$ cat config.mk
export PLATFORM = ihp-sg13g2
export DESIGN_NAME = layer_scheduler
export DESIGN_NICKNAME = d
export VERILOG_FILES = /design/src/rtl/sched_pkg.sv /design/src/rtl/phase_watchdog.sv /design/src/rtl/layer_scheduler.sv
export SDC_FILE = /design/constraint.sdc
export NUM_CORES = 1
export LEC_CHECK = 0
export CAP_MARGIN = 20
export CORE_MARGIN = 20
export CORE_UTILIZATION = 62
export DETAILED_ROUTE_END_ITERATION = 8
export DONT_BUFFER_PORTS = 1
export PLACE_DENSITY = 0.85
export SYNTH_ARGS = -nofsm -noshare
export SYNTH_HDL_FRONTEND = slang
export SYNTH_SLANG_ARGS = --single-unit
$ cat constraint.sdc
create_clock -name clk -period 1.9 [get_ports clk]
set_input_delay 0.19 -clock clk [delete_from_list [all_inputs] [get_ports clk]]
set_output_delay 0.19 -clock clk [all_outputs]
set_load 0.01 [all_outputs]
$ cat src/rtl/sched_pkg.sv
// rtl/sched_pkg.sv - shared state encoding and phase codes for the layer scheduler
package sched_pkg;

    typedef enum logic [3:0] {
        S_IDLE    = 4'd0,
        S_LD_ISS  = 4'd1,
        S_LD_WAIT = 4'd2,
        S_CP_ISS  = 4'd3,
        S_CP_WAIT = 4'd4,
        S_WB_ISS  = 4'd5,
        S_WB_WAIT = 4'd6,
        S_FINISH  = 4'd7,
        S_ERROR   = 4'd8
    } state_t;

    localparam logic [1:0] PH_NONE = 2'd0;
    localparam logic [1:0] PH_LOAD = 2'd1;
    localparam logic [1:0] PH_COMP = 2'd2;
    localparam logic [1:0] PH_WB   = 2'd3;

    // Issue states restart the watchdog for the phase that follows them
    function automatic logic is_issue(input state_t s);
        return (s == S_LD_ISS) || (s == S_CP_ISS) || (s == S_WB_ISS);
    endfunction

endpackage

$ cat src/rtl/phase_watchdog.sv
// rtl/phase_watchdog.sv - per-phase wait-cycle counter that flags a stuck engine
module phase_watchdog #(
    parameter int TIMEOUT_W      = 16,
    parameter int TIMEOUT_CYCLES = 1000
) (
    input  logic clk,
    input  logic reset,
    input  logic clear,
    input  logic enable,
    output logic expired
);

    // expired marks the wait cycle that would bring the count to TIMEOUT_CYCLES,
    // so the FSM leaves on the same edge the count would reach the limit
    localparam logic [TIMEOUT_W-1:0] LAST =
        TIMEOUT_W'((TIMEOUT_CYCLES > 0) ? TIMEOUT_CYCLES - 1 : 0);

    logic [TIMEOUT_W-1:0] count;

    // Count wait cycles without a done; saturate so a disabled watchdog never wraps
    always_ff @(posedge clk or negedge reset) begin
        if (!reset) begin
            count <= '0;
        end else if (clear) begin
            count <= '0;
        end else if (enable && (count != '1)) begin
            count <= count + 1'b1;
        end
    end

    assign expired = (TIMEOUT_CYCLES != 0) && enable && (count == LAST);

endmodule

$ cat src/rtl/layer_scheduler.sv
// rtl/layer_scheduler.sv - per-layer load/compute/writeback sequencer with watchdog
module layer_scheduler
    import sched_pkg::*;
#(
    parameter int LAYER_W        = 8,
    parameter int TIMEOUT_W      = 16,
    parameter int TIMEOUT_CYCLES = 1000
) (
    input  logic               clk,
    input  logic               reset,
    input  logic               start,
    input  logic               abort,
    input  logic               clear_err,
    input  logic [LAYER_W-1:0] num_layers,
    output logic               load_start,
    input  logic               load_done,
    output logic               input_compute_start,
    input  logic               input_compute_done,
    output logic               writeback_start,
    input  logic               writeback_done,
    output logic               busy,
    output logic [LAYER_W-1:0] layer_idx,
    output logic               done,
    output logic               error,
    output logic [1:0]         err_phase
);

    state_t             state;
    logic [LAYER_W-1:0] n_latched;
    logic               phase_done;
    logic               in_wait;
    logic               wd_clear;
    logic               wd_enable;
    logic               wd_expired;

    // Select the done input that belongs to the current wait state; others are ignored
    always_comb begin
        phase_done = 1'b0;
        in_wait    = 1'b0;
        case (state)
            S_LD_WAIT: begin in_wait = 1'b1; phase_done = load_done;          end
            S_CP_WAIT: begin in_wait = 1'b1; phase_done = input_compute_done; end
            S_WB_WAIT: begin in_wait = 1'b1; phase_done = writeback_done;     end
            default:   ;
        endcase
        wd_clear  = is_issue(state);
        wd_enable = in_wait && !phase_done && !abort;
    end

    phase_watchdog #(
        .TIMEOUT_W      (TIMEOUT_W),
        .TIMEOUT_CYCLES (TIMEOUT_CYCLES)
    ) u_watchdog (
        .clk     (clk),
        .reset   (reset),
        .clear   (wd_clear),
        .enable  (wd_enable),
        .expired (wd_expired)
    );

    // Sequencer: state, layer counter and all registered outputs
    always_ff @(posedge clk or negedge reset) begin
        if (!reset) begin
            state               <= S_IDLE;
            n_latched           <= '0;
            layer_idx           <= '0;
            load_start          <= 1'b0;
            input_compute_start <= 1'b0;
            writeback_start     <= 1'b0;
            busy                <= 1'b0;
            done                <= 1'b0;
            error               <= 1'b0;
            err_phase           <= PH_NONE;
        end else begin
            load_start          <= 1'b0;
            input_compute_start <= 1'b0;
            writeback_start     <= 1'b0;
            done                <= 1'b0;
            if (abort && busy) begin
                state <= S_IDLE;
                busy  <= 1'b0;
            end else begin
                case (state)
                    S_IDLE: begin
                        if (start) begin
                            n_latched <= num_layers;
                            busy      <= 1'b1;
                            if (num_layers == '0) begin
                                state <= S_FINISH;
                                done  <= 1'b1;
                            end else begin
                                layer_idx  <= '0;
                                state      <= S_LD_ISS;
                                load_start <= 1'b1;
                            end
                        end
                    end
                    S_LD_ISS: state <= S_LD_WAIT;
                    S_CP_ISS: state <= S_CP_WAIT;
                    S_WB_ISS: state <= S_WB_WAIT;
                    S_LD_WAIT: begin
                        if (phase_done) begin
                            state               <= S_CP_ISS;
                            input_compute_start <= 1'b1;
                        end else if (wd_expired) begin
                            state     <= S_ERROR;
                            busy      <= 1'b0;
                            error     <= 1'b1;
                            err_phase <= PH_LOAD;
                        end
                    end
                    S_CP_WAIT: begin
                        if (phase_done) begin
                            state           <= S_WB_ISS;
                            writeback_start <= 1'b1;
                        end else if (wd_expired) begin
                            state     <= S_ERROR;
                            busy      <= 1'b0;
                            error     <= 1'b1;
                            err_phase <= PH_COMP;
                        end
                    end
                    S_WB_WAIT: begin
                        if (phase_done) begin
                            if (layer_idx == n_latched - LAYER_W'(1)) begin
                                state <= S_FINISH;
                                done  <= 1'b1;
                            end else begin
                                layer_idx  <= layer_idx + 1'b1;
                                state      <= S_LD_ISS;
                                load_start <= 1'b1;
                            end
                        end else if (wd_expired) begin
                            state     <= S_ERROR;
                            busy      <= 1'b0;
                            error     <= 1'b1;
                            err_phase <= PH_WB;
                        end
                    end
                    S_FINISH: begin
                        state <= S_IDLE;
                        busy  <= 1'b0;
                    end
                    S_ERROR: begin
                        if (clear_err) begin
                            state     <= S_IDLE;
                            error     <= 1'b0;
                            err_phase <= PH_NONE;
                        end
                    end
                    default: begin
                        state <= S_IDLE;
                        busy  <= 1'b0;
                    end
                endcase
            end
        end
    end

endmodule

$ cat ihp-sg13g2_excerpts/config.mk
# Excerpt of ihp-sg13g2/config.mk
# The design's config.mk overrides what is set with ?=.
export DONT_USE_CELLS += \
sg13g2_lgcp_1 \
sg13g2_sighold \
sg13g2_slgcp_1 \
sg13g2_dfrbp_2
export CORE_MARGIN ?= 17.5
export PLACE_DENSITY ?= 0.65
export MIN_ROUTING_LAYER    ?= Metal2
export MAX_ROUTING_LAYER    ?= Metal5
$ cat ihp-sg13g2_excerpts/tech.lef
# Excerpt of ihp-sg13g2/lef/sg13g2_tech.lef
LAYER Metal1
  TYPE ROUTING ;
  DIRECTION HORIZONTAL ;
  PITCH 0.42 ;
  WIDTH 0.16 ;
END Metal1
LAYER Metal2
  TYPE ROUTING ;
  DIRECTION VERTICAL ;
  PITCH 0.48 ;
  WIDTH 0.20 ;
END Metal2
LAYER Metal3
  TYPE ROUTING ;
  DIRECTION HORIZONTAL ;
  PITCH 0.42 ;
  WIDTH 0.20 ;
END Metal3
LAYER Metal4
  TYPE ROUTING ;
  DIRECTION VERTICAL ;
  PITCH 0.48 ;
  WIDTH 0.20 ;
END Metal4
LAYER Metal5
  TYPE ROUTING ;
  DIRECTION HORIZONTAL ;
  PITCH 0.42 ;
  WIDTH 0.20 ;
END Metal5
# Excerpt of ihp-sg13g2/lef/sg13g2_stdcell.lef
SITE CoreSite
  CLASS CORE ;
  SIZE 0.48 BY 3.78 ;
END CoreSite
$ cat ihp-sg13g2_excerpts/setRC.tcl
# Excerpt of ihp-sg13g2/setRC.tcl
# kohm/um and pF/um, for estimates until the routed wires are extracted.
set_layer_rc -layer Metal2 -resistance 2.53519E-03 -capacitance 1.69121E-04
set_layer_rc -layer Metal3 -resistance 1.54329E-03 -capacitance 1.82832E-04
set_layer_rc -layer Metal4 -resistance 6.31424E-04 -capacitance 1.66454E-04
set_layer_rc -layer Metal5 -resistance 6.84051E-04 -capacitance 8.57431E-05
set_wire_rc -signal -resistance 2.07259E-03 -capacitance 1.73072E-04
set_wire_rc -clock -resistance 2.48603E-03 -capacitance 1.44812E-04
$ cat ihp-sg13g2_excerpts/cells.lib
/* Excerpt of the cell library that the flow read, with its values unchanged. Cells: for some kinds
   of gate, the type with the most total area after synthesis of run 1. Some cells of the worst
   setup path after synthesis of run 1 are included. Delay tables are given for some arcs of that
   path, cut to the rows and columns near its slews and loads. Where several tables fit an arc's
   edges, the slowest sets its delay; tables that set no delay on this path are left out. Everything
   else is left out. */
/* ihp-sg13g2/lib/sg13g2_stdcell_typ_1p20V_25C.lib */
library (sg13g2_stdcell_typ_1p20V_25C) {
  delay_model : table_lookup;
  capacitive_load_unit (1,pf);
  leakage_power_unit : "1pW";
  time_unit : "1ns";
  voltage_unit : "1V";
  nom_temperature : 25;
  nom_voltage : 1.2;
  operating_conditions (sg13g2_stdcell_typ_1p20V_25C) {
    process : 1;
    temperature : 25;
    voltage : 1.2;
  }
  lu_table_template (TIMING_DELAY_7x7ds1) {
    variable_1 : input_net_transition;
    variable_2 : total_output_net_capacitance;
  }
  cell (sg13g2_a21oi_1) {
    area : 9.072;
    pin (Y) {
      direction : "output";
      function : "!((A1*A2)+B1)";
      max_capacitance : 0.3;
      timing () {
        related_pin : "A1";
        timing_sense : negative_unate;
        timing_type : combinational;
        cell_fall (TIMING_DELAY_7x7ds1) {
          index_1 ("0.0186, 0.0966, 0.174");
          index_2 ("0.001, 0.0234");
          values ( \
            "0.0394872, 0.134277", \
            "0.0686326, 0.176287", \
            "0.0868663, 0.213236" \
          );
        }
      }
    }
    pin (A1) {
      direction : "input";
      capacitance : 0.00301392;
    }
    pin (A2) {
      direction : "input";
      capacitance : 0.00304949;
    }
    pin (B1) {
      direction : "input";
      capacitance : 0.00287829;
    }
  }
  cell (sg13g2_dfrbpq_1) {
    area : 48.9888;
    cell_leakage_power : 510.516;
    pin (Q) {
      direction : "output";
      function : "IQ";
      max_capacitance : 0.3;
      timing () {
        related_pin : "CLK";
        timing_sense : non_unate;
        timing_type : rising_edge;
        cell_fall (TIMING_DELAY_7x7ds1) {
          index_1 ("0.0186, 0.0966, 0.174");
          index_2 ("0.001, 0.0234");
          values ( \
            "0.154285, 0.209118", \
            "0.191894, 0.246853", \
            "0.217177, 0.272107" \
          );
        }
      }
    }
    pin (CLK) {
      direction : "input";
      capacitance : 0.00276968;
    }
    pin (D) {
      direction : "input";
      capacitance : 0.00141962;
    }
    pin (RESET_B) {
      direction : "input";
      capacitance : 0.00508666;
    }
    ff (IQ,IQN) {
      clear : "RESET_B'";
      clocked_on : "CLK";
      next_state : "D";
    }
  }
  cell (sg13g2_mux2_1) {
    area : 18.144;
    cell_leakage_power : 246.339;
    pin (X) {
      direction : "output";
      function : "(!S*A0)+(S*A1)";
      max_capacitance : 0.3;
      timing () {
        related_pin : "S";
        timing_sense : negative_unate;
        timing_type : combinational;
        when : "(A0 * !A1)";
        cell_fall (TIMING_DELAY_7x7ds1) {
          index_1 ("0.0966, 0.174, 0.3294");
          index_2 ("0.001, 0.0234");
          values ( \
            "0.171992, 0.237997", \
            "0.193266, 0.259153", \
            "0.223782, 0.289763" \
          );
        }
      }
    }
    pin (A0) {
      direction : "input";
      capacitance : 0.00278055;
    }
    pin (A1) {
      direction : "input";
      capacitance : 0.00288461;
    }
    pin (S) {
      direction : "input";
      capacitance : 0.00505031;
    }
  }
  cell (sg13g2_nand2_1) {
    area : 7.2576;
    cell_leakage_power : 81.2456;
    pin (Y) {
      direction : "output";
      function : "!(A*B)";
      max_capacitance : 0.3;
    }
    pin (A) {
      direction : "input";
      capacitance : 0.00288593;
    }
    pin (B) {
      direction : "input";
      capacitance : 0.00297812;
    }
  }
  cell (sg13g2_o21ai_1) {
    area : 9.072;
    cell_leakage_power : 126.64;
    pin (Y) {
      direction : "output";
      function : "!((A1+A2)*B1)";
      max_capacitance : 0.3;
      timing () {
        related_pin : "A2";
        timing_sense : negative_unate;
        timing_type : combinational;
        cell_rise (TIMING_DELAY_7x7ds1) {
          index_1 ("0.0186, 0.0966, 0.174");
          index_2 ("0.001, 0.0234");
          values ( \
            "0.0584838, 0.216364", \
            "0.0878974, 0.251992", \
            "0.108542, 0.286795" \
          );
        }
      }
    }
    pin (A1) {
      direction : "input";
      capacitance : 0.00337155;
    }
    pin (A2) {
      direction : "input";
      capacitance : 0.0033406;
    }
    pin (B1) {
      direction : "input";
      capacitance : 0.00320963;
    }
  }
}
# Use of the excerpt's cells after synthesis of run 1
# synth_cells_by_type
cell_type	count	area_um2
dfrbpq_1	44	2155.5
mux2_1	12	217.7
nand2_1	27	196.0
o21ai_1	21	190.5
a21oi_1	17	154.2
types not in the excerpt (31)	165	1781.7
all cells	286	4695.6

# Cell delays on the worst setup path before layout of run 1
# No wires, ideal clock.
# synth_path_start
path_type	reg2reg
launch_clk_at_ns	0.0000
# synth_arcs
cell_type	arc	edges	input_transition_ns	fanout	output_load_pF	arc_delay_ns	out_arrival_ns
dfrbpq_1	CLK to Q	rise to fall	0.0000	6	0.0224	0.1976	0.1976
or4_1	B to X	fall to fall	0.0758	2	0.0085	0.2298	0.4274
nor3_1	C to Y	fall to rise	0.0596	1	0.0051	0.1052	0.5326
mux2_1	S to X	rise to fall	0.1081	1	0.0026	0.1798	0.7124
or4_1	A to X	fall to fall	0.0348	1	0.0036	0.2017	0.9141
buf_4	A to X	fall to fall	0.0439	6	0.0225	0.0895	1.0036
buf_8	A to X	fall to fall	0.0328	10	0.0299	0.0800	1.0836
o21ai_1	A2 to Y	fall to rise	0.0272	1	0.0030	0.0758	1.1594
a21oi_1	A1 to Y	rise to fall	0.0833	1	0.0028	0.0723	1.2318
nor2_1	B to Y	fall to rise	0.0487	1	0.0014	0.0468	1.2785
# synth_path_end
arrival_time_ns	1.2785
t_required_ns	1.7788
setup_slack_ns	0.5003

==> results by group, run 1 <==
Status
  – Outcome: finished clean

Yosys
  – Yosys cell types: 36
  – Cells after synthesis: 286
  – Synth warn: 1
  – Number of synthesized register bits: 44
  – Synth Cell Area: 4700 um^2
  – Seq/Total Area, Yosys: 45.9%
  – Syn avg cell area: 16.4 um^2
  – Synth Net Count: 302
  – Post-synth top area share: 45.9%
  – Synth area leaders: dfrbpq_1 46%, mux2_1 4.6%, nand2_1 4.2%
  – Area leader, netlist: dfrbpq_1

Layout
  – Commonest cells after routing, fill and taps aside: 44 x dfrbpq_1, 27 x nand2_1, 26 x nor2_1
  – Utilization after layout: 66.1%
  – Antenna diodes: 0
  – Share of cells above drive strength 1: 7.41%
  – Most common cell after layout, fill and taps aside: dfrbpq_1
  – Final nets: 311
  – Filler Cell Count: 353
  – Area delta synth->final: 1.12%

Critical path
  – RR Startpoint: n_latched[0]
  – Worst Path Buf+Inv: 1
  – Critical path required time: 2.01 ns
  – Worst Setup Start Kind: flop
  – Critical path's top delay family: simple AND/OR/NAND/NOR gates
  – WS Path Type: reg2reg
  – Crit path launch: n_latched[0]
  – Worst path cell trace: or4_1 -> nor3_1 -> mux2_1 -> or4_1 -> buf_1 -> o21ai_1 -> a21oi_1 -> nor2_1
  – Critical path's slowest cell: or4_1
  – Critical Path Max Stage Delay: 0.30 ns
  – Crit path max fanout: 8
  – Worst EP arrival: 1.77 ns
  – Most frequent CP cell: or4_1
  – CP endpoint kind: flop

Detailed routing
  – Routed length per instance: 26.3 um
  – WL Metal4: 253 um
  – Routed WL: 7820 um
  – Drt first-iter violations: 121
  – Vias per inst: 6.80
  – Metal2 Wirelength: 3980 um
  – # DRC: 0
  – DRT antenna net count: 0
  – DRT Pass-1 Iters: 4
  – DR vias: 2021
  – Routed Metal3 length: 3590 um

Timing
  – Worst slew pin tran: 0.443 ns
  – Min Tclk post-route: 1.66 ns
  – Final Hold Vio Count: 0
  – Max-slew violations: 0
  – Final Cycle Share: 87.3%
  – Setup-failing EPs final: 0
  – Setup TNS: 0 ns
  – RSZ-0062 raised after global routing: false
  – Clk_skew: 0.00670 ns
  – Slew headroom: 82.3%
  – F_max: 0.603 GHz
  – Max-fanout violation count: 0

Die
  – DIE AREA: 16100 um^2
  – Die W: 127 um
  – I/O pins: 32
  – Initial Util: 65.4%
  – Row cnt: 22
  – Core Box Area: 7190 um^2
  – Num tapcells: 0
  – Die Ht: 127 um

Clock tree
  – Total clock sinks: 44
  – Resized cells post-CTS: 0
  – Max Root-Sink Buffers: 2
  – Root buf cell: buf_4
  – Skew-Pair Late Insertion Delay: 0.23 ns
  – Num CTS Buffers: 9
  – CTS tree: done
  – Worst-path clk slew: 0.05 ns
  – Cts hold-fix bufs: 0
  – H-tree Lvls: 3
  – Setup bufs post-CTS: 0

Global route
  – Number of global-route vias before repair: 2045
  – Largest net degree at the start of global routing: 45
  – GR Util Metal2: 17.6%
  – GR Util All Layers: 7.03%
  – Initial antenna violation count: 0
  – Gr busiest metal: Metal2
  – GRT Metal4 Usage: 0%
  – First-pass GRT wire length: 12700 um
  – Gr ovfl total: 0
  – Metal3 usage in global routing: 11.3%

Power and ir drop
  – Overall Power: 0.00265 W
  – Pleak: 172 nW
  – PwrDens: 558 nW/um^2
  – Worst vdd ir: 6320 uV

Placed design
  – Final HPWL DP: 5910 um
  – IO Port Bufs: 0
  – Routability congestion estimate: 0.510

Min path
  – Worst Hold Class: in2async

Flow run
  – Max Cap Viol: 0
[cell usage after synthesis, drive strengths merged]
cell type  count
a21o           1
a21oi         18
a221oi         2
a22oi          2
and2           8
and3           4
and4           1
buf           12
dfrbpq        44
inv           15
mux2          12
nand2         28
nand2b         8
nand3         13
nand3b         5
nand4         10
nor2          28
nor2b          4
nor3           8
nor4          14
o21ai         21
or2            3
or3            2
or4            4
xnor2         11
xor2           8
[power by group]
part | switching (W) | total, W | internal [W]
sequential | 0.000143 | 0.00162 | 0.00147
clock | 0.000210 | 0.000391 | 0.000180
combinational | 0.000346 | 0.000645 | 0.000299
[state kept, by name (all words and copies together) (netlist names), 2 cells and up]
name / cells
u_watchdog.count: 16
layer_idx: 8
n_latched: 8
state: 4
err_phase: 2
[kinds of logic (layout without fill, tap and decap cells)]
group,after synthesis,after routing,synth area share [%]
simple gates,140,140,29.1
compound gates,44,44,9.00
flops,44,44,45.9
buf+inv,27,38,5.45
xor+xnor,19,19,5.87
mux,12,12,4.64
[layer usage]
layer | vias up | part of all wire, %
Metal1 | 1056 | -
Metal2 | 922 | 51
Metal3 | 43 | 46
Metal4 | 0 | 3.2
Metal5 | - | 0
[stage by stage]
step	std cells	instance area [um^2]	setup slack [ns]	hold WS, ns
floorplan	286	4700	0.500	0.281
global placement	284	4600	0.350	0.299
detailed placement	284	4600	0.264	0.300
CTS	297	4750	0.251	0.0620
global route	297	4750	0.0961	0.0401
finish	297	4750	0.241	0.0569
[final timing paths]
check	slack, ns	endpoint	cells past startpoint
setup / recovery	0.24	state[2]	8
hold / removal	0.06	err_phase[0]	0
setup reg to reg	0.24	state[2]	8
hold reg to reg	0.31	u_watchdog.count[15]	2
max in group asynchronous	1.81	input_compute_start	0
min in group clk	0.07	busy	2
[cell type report]
cell class | instances | area, um^2 | area share (%)
Clock buffer | 9 | 131 | 2.75
Clock inverter | 4 | 21.8 | 0.459
Inverter | 15 | 81.6 | 1.72
Multi-Input combinational cell | 215 | 2280 | 48.1
Sequential cell | 44 | 2160 | 45.4
Timing Repair Buffer | 10 | 74.4 | 1.57
Power figures use the tool's default switching activity.
==> run 2, diff against run 1 <==
--- a/config.mk
+++ b/config.mk
@@ -7,10 +7,11 @@
 export LEC_CHECK = 0
 export CAP_MARGIN = 20
 export CORE_MARGIN = 20
-export CORE_UTILIZATION = 62
+export CORE_UTILIZATION = 63
 export DETAILED_ROUTE_END_ITERATION = 8
 export DONT_BUFFER_PORTS = 1
-export PLACE_DENSITY = 0.85
+export PLACE_DENSITY = 0.86
 export SYNTH_ARGS = -nofsm -noshare
 export SYNTH_HDL_FRONTEND = slang
+export SYNTH_HIERARCHICAL = 1
 export SYNTH_SLANG_ARGS = --single-unit
==> run 2 against run 1 <==
Worst hold slack improved by 0.0044 ns. Count of clock-buffer cells in the layout grew 3. Register-to-register slack got worse by 0.14 ns. Worst setup slack worse by 0.14 ns. Combinational power up 16%. Global-route usage grew 0.23 points. Design area is 6.0% higher. Die area rose by 0.95%. Synthesized cell count is 6.3% higher. Sequential share of layout area fell by 2.5 points. Final cell count grew 9.4%. Critical path type unchanged. Highest routed layer is now Metal5.
==> results by group, run 2 <==
Layout
  – Max reg flops: 16 (unchanged)
  – Most common cell after layout, fill and taps aside: dfrbpq_1 (unchanged)
  – Non-Filler Cell Area, Final: 5030 um^2 (was 4750 um^2)
  – Antenna diodes: 0 (unchanged)
  – Share of cells above drive strength 1: 8.92% (was 7.41%)
  – Largest register by flop count: u_watchdog/count (was u_watchdog.count)
  – Filler Cell Count: 323 (was 353)
  – Final nets: 336 (was 311)
  – Commonest cells after routing, fill and taps aside: 43 x dfrbpq_1, 29 x o21ai_1, 23 x inv_1 (was 44 x dfrbpq_1, 27 x nand2_1, 26 x nor2_1)
  – Area delta synth->final: 4.09% (was 1.12%)
  – Top Registers: u_watchdog/count (16), layer_idx (8), n_latched (8) (was u_watchdog.count (16), layer_idx (8), n_latched (8))

Die
  – DIE AREA: 16300 um^2 (was 16100 um^2)
  – Die W: 128 um (was 127 um)
  – Die Ht: 128 um (was 127 um)
  – Core Box Area: 7260 um^2 (was 7190 um^2)
  – Row cnt: 22 (unchanged)
  – Initial Util: 66.6% (was 65.4%)
  – Num tapcells: 0 (unchanged)
  – I/O pins: 32 (unchanged)

Detailed routing
  – Vias per inst: 7.17 (was 6.80)
  – # DRC: 0 (unchanged)
  – DR vias: 2331 (was 2021)
  – DRT Pass-1 Iters: 4 (unchanged)
  – Routed length per instance: 26.2 um (was 26.3 um)
  – Routed WL: 8500 um (was 7820 um)
  – Drt first-iter violations: 176 (was 121)
  – DRT antenna net count: 0 (unchanged)

Power and ir drop
  – Combinational Power Share: 27.4% (was 24.3%)
  – Pleak: 167 nW (was 172 nW)
  – PwrDens: 542 nW/um^2 (was 558 nW/um^2)
  – Sw Pwr: 0.000741 W (was 0.000699 W)
  – Clk network pwr share: 15.1% (was 14.7%)
  – Seq pwr share: 57.5% (was 60.9%)
  – Sw Share: 27.2% (was 26.4%)
  – Internal power: 0.00199 W (was 0.00195 W)
  – Worst vdd ir: 4280 uV (was 6320 uV)

Clock tree
  – CTS tree: done (unchanged)
  – Max Root-Sink Buffers: 2 (unchanged)
  – H-tree Lvls: 3 (unchanged)
  – Num CTS Buffers: 9 (unchanged)
  – Skew-Pair Late Insertion Delay: 0.23 ns (about the same)
  – Root buf cell: buf_4 (unchanged)
  – Total clock sinks: 44 (unchanged)
  – Worst-path clk slew: 0.05 ns (about the same)

Min path
  – Worst Hold Class: in2async (unchanged)

Critical path
  – Crit path max fanout: 4 (was 8)
  – Crit path launch: state[1] (was n_latched[0])
  – Flop-to-flop setup slack: 0.1 ns (was 0.24 ns)
  – WS Path Type: reg2reg (unchanged)
  – Reg2Reg Depth: 15 (was 8)
  – Worst Setup Start Kind: flop (unchanged)
  – RR Startpoint: state[1] (was n_latched[0])
  – CP endpoint: state[1] (was state[2])
  – Worst EP arrival: 1.91 ns (was 1.77 ns)
  – CP endpoint kind: flop (unchanged)
  – Critical path required time: 2.01 ns (about the same)
  – RR Endpoint: state[1] (was state[2])

Placed design
  – Area post-placement: 4800 um^2 (was 4600 um^2)
  – IO Port Bufs: 0 (unchanged)
  – Final HPWL DP: 6260 um (was 5910 um)
  – Routability congestion estimate: 0.495 (was 0.510)

Global route
  – Gr busiest metal: Metal2 (unchanged)
  – GR Util All Layers: 7.26% (was 7.03%)
  – Initial antenna violation count: 0 (unchanged)
  – First-pass GRT wire length: 13400 um (was 12700 um)
  – GR Util Metal2: 19.1% (was 17.6%)
  – Number of global-route vias before repair: 2203 (was 2045)
  – GRT Metal4 Usage: 0.205% (was 0%)
  – Gr ovfl total: 0 (unchanged)
  – Metal3 usage in global routing: 10.8% (was 11.3%)
  – Largest net degree at the start of global routing: 45 (unchanged)

Yosys
  – Post-synth top area share: 44.6% (was 45.9%)
  – Cells after synthesis: 304 (was 286)
  – Syn avg cell area: 15.9 um^2 (was 16.4 um^2)
  – Seq/Total Area, Yosys: 44.6% (was 45.9%)
  – Most common cell in the synthesized netlist: dfrbpq_1 (unchanged)
  – Synth warn: 4 (was 1)
  – Synth top cells by count: 44 x dfrbpq_1, 29 x o21ai_1, 24 x a21oi_1 (was 44 x dfrbpq_1, 27 x nand2_1, 26 x nor2_1)
  – Synth area leaders: dfrbpq_1 45%, mux2_1 5.6%, o21ai_1 5.4% (was dfrbpq_1 46%, mux2_1 4.6%, nand2_1 4.2%)
  – Synth Cell Area: 4840 um^2 (was 4700 um^2)
  – Yosys cell types: 30 (was 36)
  – Area leader, netlist: dfrbpq_1 (unchanged)
  – Synth Net Count: 320 (was 302)
  – Commonest register cell after synthesis: dfrbpq_1 (unchanged)
  – Number of synthesized register bits: 44 (unchanged)

Flow run
  – Max Cap Viol: 0 (unchanged)

Timing
  – Slew headroom: 85.5% (was 82.3%)
  – F_max: 0.555 GHz (was 0.603 GHz)
  – Clk_skew: 0.00606 ns (was 0.00670 ns)
  – Final Hold Vio Count: 0 (unchanged)
  – Max-slew violations: 0 (unchanged)
  – Setup-failing EPs final: 0 (unchanged)
  – Min Tclk post-route: 1.80 ns (was 1.66 ns)
  – Setup TNS: 0 ns (unchanged)
  – RSZ-0062 raised after global routing: true (was false)
  – Max-fanout violation count: 0 (unchanged)
  – Final Cycle Share: 94.8% (was 87.3%)
  – Worst slew pin tran: 0.363 ns (was 0.443 ns)

Status
  – Outcome: finished clean (unchanged)
## run 2: changes by cell type in the layout (fill, tap and decap cells not counted), sizes merged, moves of 6 or more
cell / change
nand2: -10
buf: +11
nor4: +7
a21oi: +6
nor3: +7
o21ai: +8
a221oi: +7
## run 2: critical path, cell delays in order (launching register included)
cell	delay, ns
dfrbpq_2	0.20
mux2_1	0.16
mux2_1	0.12
and2_2	0.09
or2_1	0.12
nor2_2	0.06
nand4_1	0.14
nor2_2	0.08
nand3_1	0.10
nor4_2	0.14
buf_2	0.13
nand2b_1	0.06
nand3_1	0.05
a21oi_1	0.08
nor2_2	0.07
a21oi_2	0.07
## run 2: what timing repair did
action                                  in CTS  in global routing
pin swaps                                    0                 13
gates resized for setup                      1                  6
cloned                                       0                  0
setup buffers                                0                  3
hold buffers                                 0                  0
endpoints found under the setup margin       1                  9
## run 2: kinds of logic after synthesis
logic type                count (synthesis)  synth area share (%)
xor gates and xnor gates                 10                  3.00
DFF                                      44                  44.6
AOI/OAI and AO/OA                        62                  12.6
buffers and inverters                    33                  5.66
muxes                                    16                  6.04
and+or+nand+nor                         139                  28.1
## run 2: final cells by class
class | count | area (um^2) | area share, %
Multi-Input combinational cell | 227 | 2460 | 48.8
Sequential cell | 44 | 2160 | 42.8
Clock buffer | 12 | 152 | 3.03
Timing Repair Buffer | 18 | 134 | 2.67
Inverter | 20 | 111 | 2.20
Clock inverter | 4 | 21.8 | 0.432
## run 2: worst min-delay path by stage
| stage | from | endpoint | cells after the start |
|---|---|---|---|
| 2_1_floorplan | u_watchdog/count[8] | u_watchdog/count[8] | 2 |
| 3_3_place_gp | u_watchdog/count[8] | u_watchdog/count[8] | 2 |
| 3_5_place_dp | u_watchdog/count[8] | u_watchdog/count[8] | 2 |
| 4_1_cts | input_compute_done | writeback_start | 1 |
| 5_1_grt | reset | u_watchdog/count[2] | 0 |
| 6_report | reset | u_watchdog/count[8] | 0 |
## run 2: through the flow
step	cells	utilization (%)	total power [W]	worst slack [ns]	hold WS [ns]
2_1_floorplan	304	-	0.00218	-0.0216	0.275
3_3_place_gp	306	66.1	0.00227	0.107	0.287
3_5_place_dp	306	66.1	0.00229	0.0287	0.290
4_1_cts	322	68.7	0.00271	0.00335	0.0548
5_1_grt	325	69.3	0.00285	-0.0449	0.0369
6_report	325	69.3	0.00273	0.0992	0.0613
## run 2: metal layers
layer	share of wire [%]	wire length (um)	vias up
Metal1	-	-	1172
Metal4	5.3	453	3
Metal2	53	4530	1070
Metal5	0.33	28	-
Metal3	41	3490	86
## run 2: power groups by stage
| stage | combinational (W) | clock (W) | sequential [W] |
|---|---|---|---|
| 3_3_place_gp | 0.000693 | 0 | 0.00158 |
| 6_report | 0.000747 | 0.000413 | 0.00157 |
| 2_1_floorplan | 0.000625 | 0 | 0.00156 |
| 4_1_cts | 0.000711 | 0.000429 | 0.00157 |
| 5_1_grt | 0.000806 | 0.000464 | 0.00158 |
| 3_5_place_dp | 0.000705 | 0 | 0.00159 |
==> run 3, diff against run 2 <==
--- a/config.mk
+++ b/config.mk
@@ -11,6 +11,7 @@
 export DETAILED_ROUTE_END_ITERATION = 8
 export DONT_BUFFER_PORTS = 1
 export PLACE_DENSITY = 0.86
+export SETUP_SLACK_MARGIN = 0.3
 export SYNTH_ARGS = -nofsm -noshare
 export SYNTH_HDL_FRONTEND = slang
 export SYNTH_HIERARCHICAL = 1
==> run 3 against run 2 <==
The flow now finishes with violations (setup timing). Highest routed layer unchanged. Worst setup slack got worse by 0.21 ns. Non-clock buffer count is 32 higher. Fmax fell by 10%. Sequential share of layout area decreased by 3.3 points. Wire length increased by 15%. Global-route usage up 0.74 points. Count of clock-buffer cells in the layout is 3 lower. Final cell count up 8.9%. Sequential cell count did not move. Critical path depth increased by 7. Power rose by 6.4%.
==> results by group, run 3 (synthesis gave the netlist of run 2 again) <==
Timing
  – Setup-failing EPs final: 1 (was 0)
  – RSZ-0062 raised after global routing: true (unchanged)
  – Worst slew pin tran: 0.435 ns (was 0.363 ns)
  – Clk_skew: 0.00816 ns (was 0.00606 ns)
  – Max-fanout violation count: 0 (unchanged)
  – Final Hold Vio Count: 0 (unchanged)
  – F_max: 0.497 GHz (was 0.555 GHz)
  – Min Tclk post-route: 2.01 ns (was 1.80 ns)
  – Slew headroom: 82.6% (was 85.5%)
  – Final worst slack: -0.111 ns (was 0.0992 ns)
  – Max-slew violations: 0 (unchanged)
  – Setup TNS: -0.111 ns (was 0 ns)
  – Final Cycle Share: 106% (was 94.8%)

Layout
  – Top Registers: u_watchdog/count (16), layer_idx (8), n_latched (8) (unchanged)
  – Area delta synth->final: 12.9% (was 4.09%)
  – Max reg flops: 16 (unchanged)
  – Final nets: 368 (was 336)
  – Commonest cells after routing, fill and taps aside: 43 x dfrbpq_1, 36 x buf_1, 29 x o21ai_1 (was 43 x dfrbpq_1, 29 x o21ai_1, 23 x inv_1)
  – Share of cells above drive strength 1: 15.5% (was 8.92%)
  – Largest register by flop count: u_watchdog/count (unchanged)
  – Filler Cell Count: 290 (was 323)
  – Non-Filler Cell Area, Final: 5460 um^2 (was 5030 um^2)
  – Most common cell after layout, fill and taps aside: dfrbpq_1 (unchanged)
  – Antenna diodes: 0 (unchanged)

Critical path
  – Critical Path Max Stage Delay: 0.20 ns (about the same)
  – Crit path max fanout: 3 (was 4)
  – Worst path cell trace: mux2_1 -> mux2_1 -> buf_1 -> buf_1 -> buf_1 -> buf_2 -> buf_1 -> buf_1 -> buf_1 -> buf_1 -> buf_2 -> buf_8 -> buf_8 -> buf_8 -> buf_8 -> buf_1 -> buf_1 -> buf_1 -> o21ai_1 -> a21oi_1 -> nor2_2 -> nor3_2 (was mux2_1 -> mux2_1 -> and2_2 -> or2_1 -> nor2_2 -> nand4_1 -> nor2_2 -> nand3_1 -> nor4_2 -> buf_2 -> nand2b_1 -> nand3_1 -> a21oi_1 -> nor2_2 -> a21oi_2)
  – Reg2Reg Depth: 22 (was 15)
  – Critical path required time: 2.02 ns (was 2.01 ns)
  – CP endpoint kind: flop (unchanged)
  – Most frequent CP cell: buf_1 (was nor2_2)
  – Critical path's slowest cell: dfrbpq_2 (unchanged)
  – Worst Setup Start Kind: flop (unchanged)
  – Worst EP arrival: 2.13 ns (was 1.91 ns)
  – WS Path Type: reg2reg (unchanged)
  – Flop-to-flop setup slack: -0.11 ns (was 0.1 ns)

Global route
  – Largest net degree at the start of global routing: 45 (unchanged)
  – GR Util All Layers: 8.00% (was 7.26%)
  – Gr ovfl total: 0 (unchanged)
  – First-pass GRT wire length: 14600 um (was 13400 um)
  – Initial antenna violation count: 0 (unchanged)
  – Number of global-route vias before repair: 2348 (was 2203)

Power and ir drop
  – Pleak: 150 nW (was 167 nW)
  – Worst vdd ir: 4010 uV (was 4280 uV)
  – PwrDens: 532 nW/um^2 (was 542 nW/um^2)

Detailed routing
  – Routed length per instance: 27.6 um (was 26.2 um)
  – # DRC: 0 (unchanged)
  – Drt first-iter violations: 237 (was 176)
  – DRT Pass-1 Iters: 5 (was 4)
  – Vias per inst: 7.27 (was 7.17)
  – DR vias: 2574 (was 2331)
  – DRT antenna net count: 0 (unchanged)
  – Routed WL: 9770 um (was 8500 um)

Clock tree
  – Root buf cell: buf_4 (unchanged)
  – Num CTS Buffers: 9 (unchanged)
  – H-tree Lvls: 3 (unchanged)
  – CTS tree: done (unchanged)
  – Total clock sinks: 44 (unchanged)
  – Max Root-Sink Buffers: 2 (unchanged)
  – Worst-path clk slew: 0.05 ns (about the same)
  – Skew-Pair Late Insertion Delay: 0.23 ns (about the same)

Placed design
  – IO Port Bufs: 0 (unchanged)
  – Final HPWL DP: 6480 um (was 6260 um)
  – Dpl ws: -0.0182 ns (was 0.0287 ns)
  – Area post-placement: 4830 um^2 (was 4800 um^2)
  – Routability congestion estimate: 0.525 (was 0.495)

Die
  – Num tapcells: 0 (unchanged)
  – Row cnt: 22 (unchanged)
  – I/O pins: 32 (unchanged)
  – Die W: 128 um (unchanged)
  – Core Box Area: 7260 um^2 (unchanged)
  – Initial Util: 66.6% (unchanged)
  – Die Ht: 128 um (unchanged)
  – DIE AREA: 16300 um^2 (unchanged)

Flow run
  – Max Cap Viol: 0 (unchanged)

Min path
  – Worst Hold Class: in2async (unchanged)

Status
  – Failing checks: setup timing
  – Outcome: complete, but fails checks (was finished clean)
## run 3: cell count changes in the layout (fill, tap and decap cells not counted), moves of 2 or more
cell / previous run / this run
a21oi_1: 21 / 18
a21oi_2: 3 / 6
buf_1: 19 / 36
buf_2: 2 / 7
buf_8: 0 / 7
nand2_1: 17 / 15
nand2_2: 1 / 3
nor3_1: 15 / 9
nor3_2: 0 / 6
nor4_1: 15 / 13
nor4_2: 6 / 8
## run 3: worst max-delay path, delay by kind of cell (launching register included)
kind / cells / cell delay, ns
buffers and inverters: 16 / 1.10
multiplexers: 2 / 0.31
flip-flops: 1 / 0.20
AO/OA/AOI/OAI: 2 / 0.19
AND/OR/NAND/NOR: 2 / 0.11
## run 3: final cells by class
cell class	instances	area, um^2	share of cell area (%)
clock buffers	9	131	2.39
clock inverters	4	21.8	0.399
inverters	20	111	2.03
multi-input cells	227	2550	46.7
flip-flops and latches	44	2160	39.5
repair buffers	50	490	8.97
## run 3: what timing repair did
item / CTS / global route
pin swaps: 12 / 15
setup buffers: 24 / 10
endpoints found under the setup margin: 17 / 27
resized for setup: 4 / 33
hold buffers: 0 / 0
## run 3: power by group
group | total, W | internal, W | switching [W]
Sequential | 0.00158 | 0.00146 | 0.000118
Clock | 0.000384 | 0.000180 | 0.000204
Combinational | 0.000938 | 0.000444 | 0.000494
## run 3: final timing paths
| kind | from | endpoint |
|---|---|---|
| min in group clk | input_compute_done | writeback_start |
| hold / removal | reset | u_watchdog/count[7] |
| setup / recovery | state[1] | busy |
| max in group asynchronous | reset | n_latched[5] |
| hold reg to reg | u_watchdog/count[8] | u_watchdog/count[8] |
| setup reg to reg | state[1] | busy |
## run 3: routing by layer
metal / wire (um) / global-route usage, %
Metal5: 16 / 0
Metal4: 960 / 0.968
Metal3: 3770 / 11.3
Metal2: 5020 / 21.1
## run 3: per-stage QoR
| stage | power [W] | utilization [%] | hold slack, ns | cells |
|---|---|---|---|---|
| finish | 0.00290 | 75.1 | 0.0545 | 354 |
| CTS | 0.00274 | 71.4 | 0.0607 | 344 |
| global route | 0.00304 | 75.1 | 0.0274 | 354 |
| global placement | 0.00228 | 66.5 | 0.286 | 307 |
| floorplan | 0.00218 | - | 0.275 | 304 |
| detailed placement | 0.00230 | 66.5 | 0.288 | 307 |
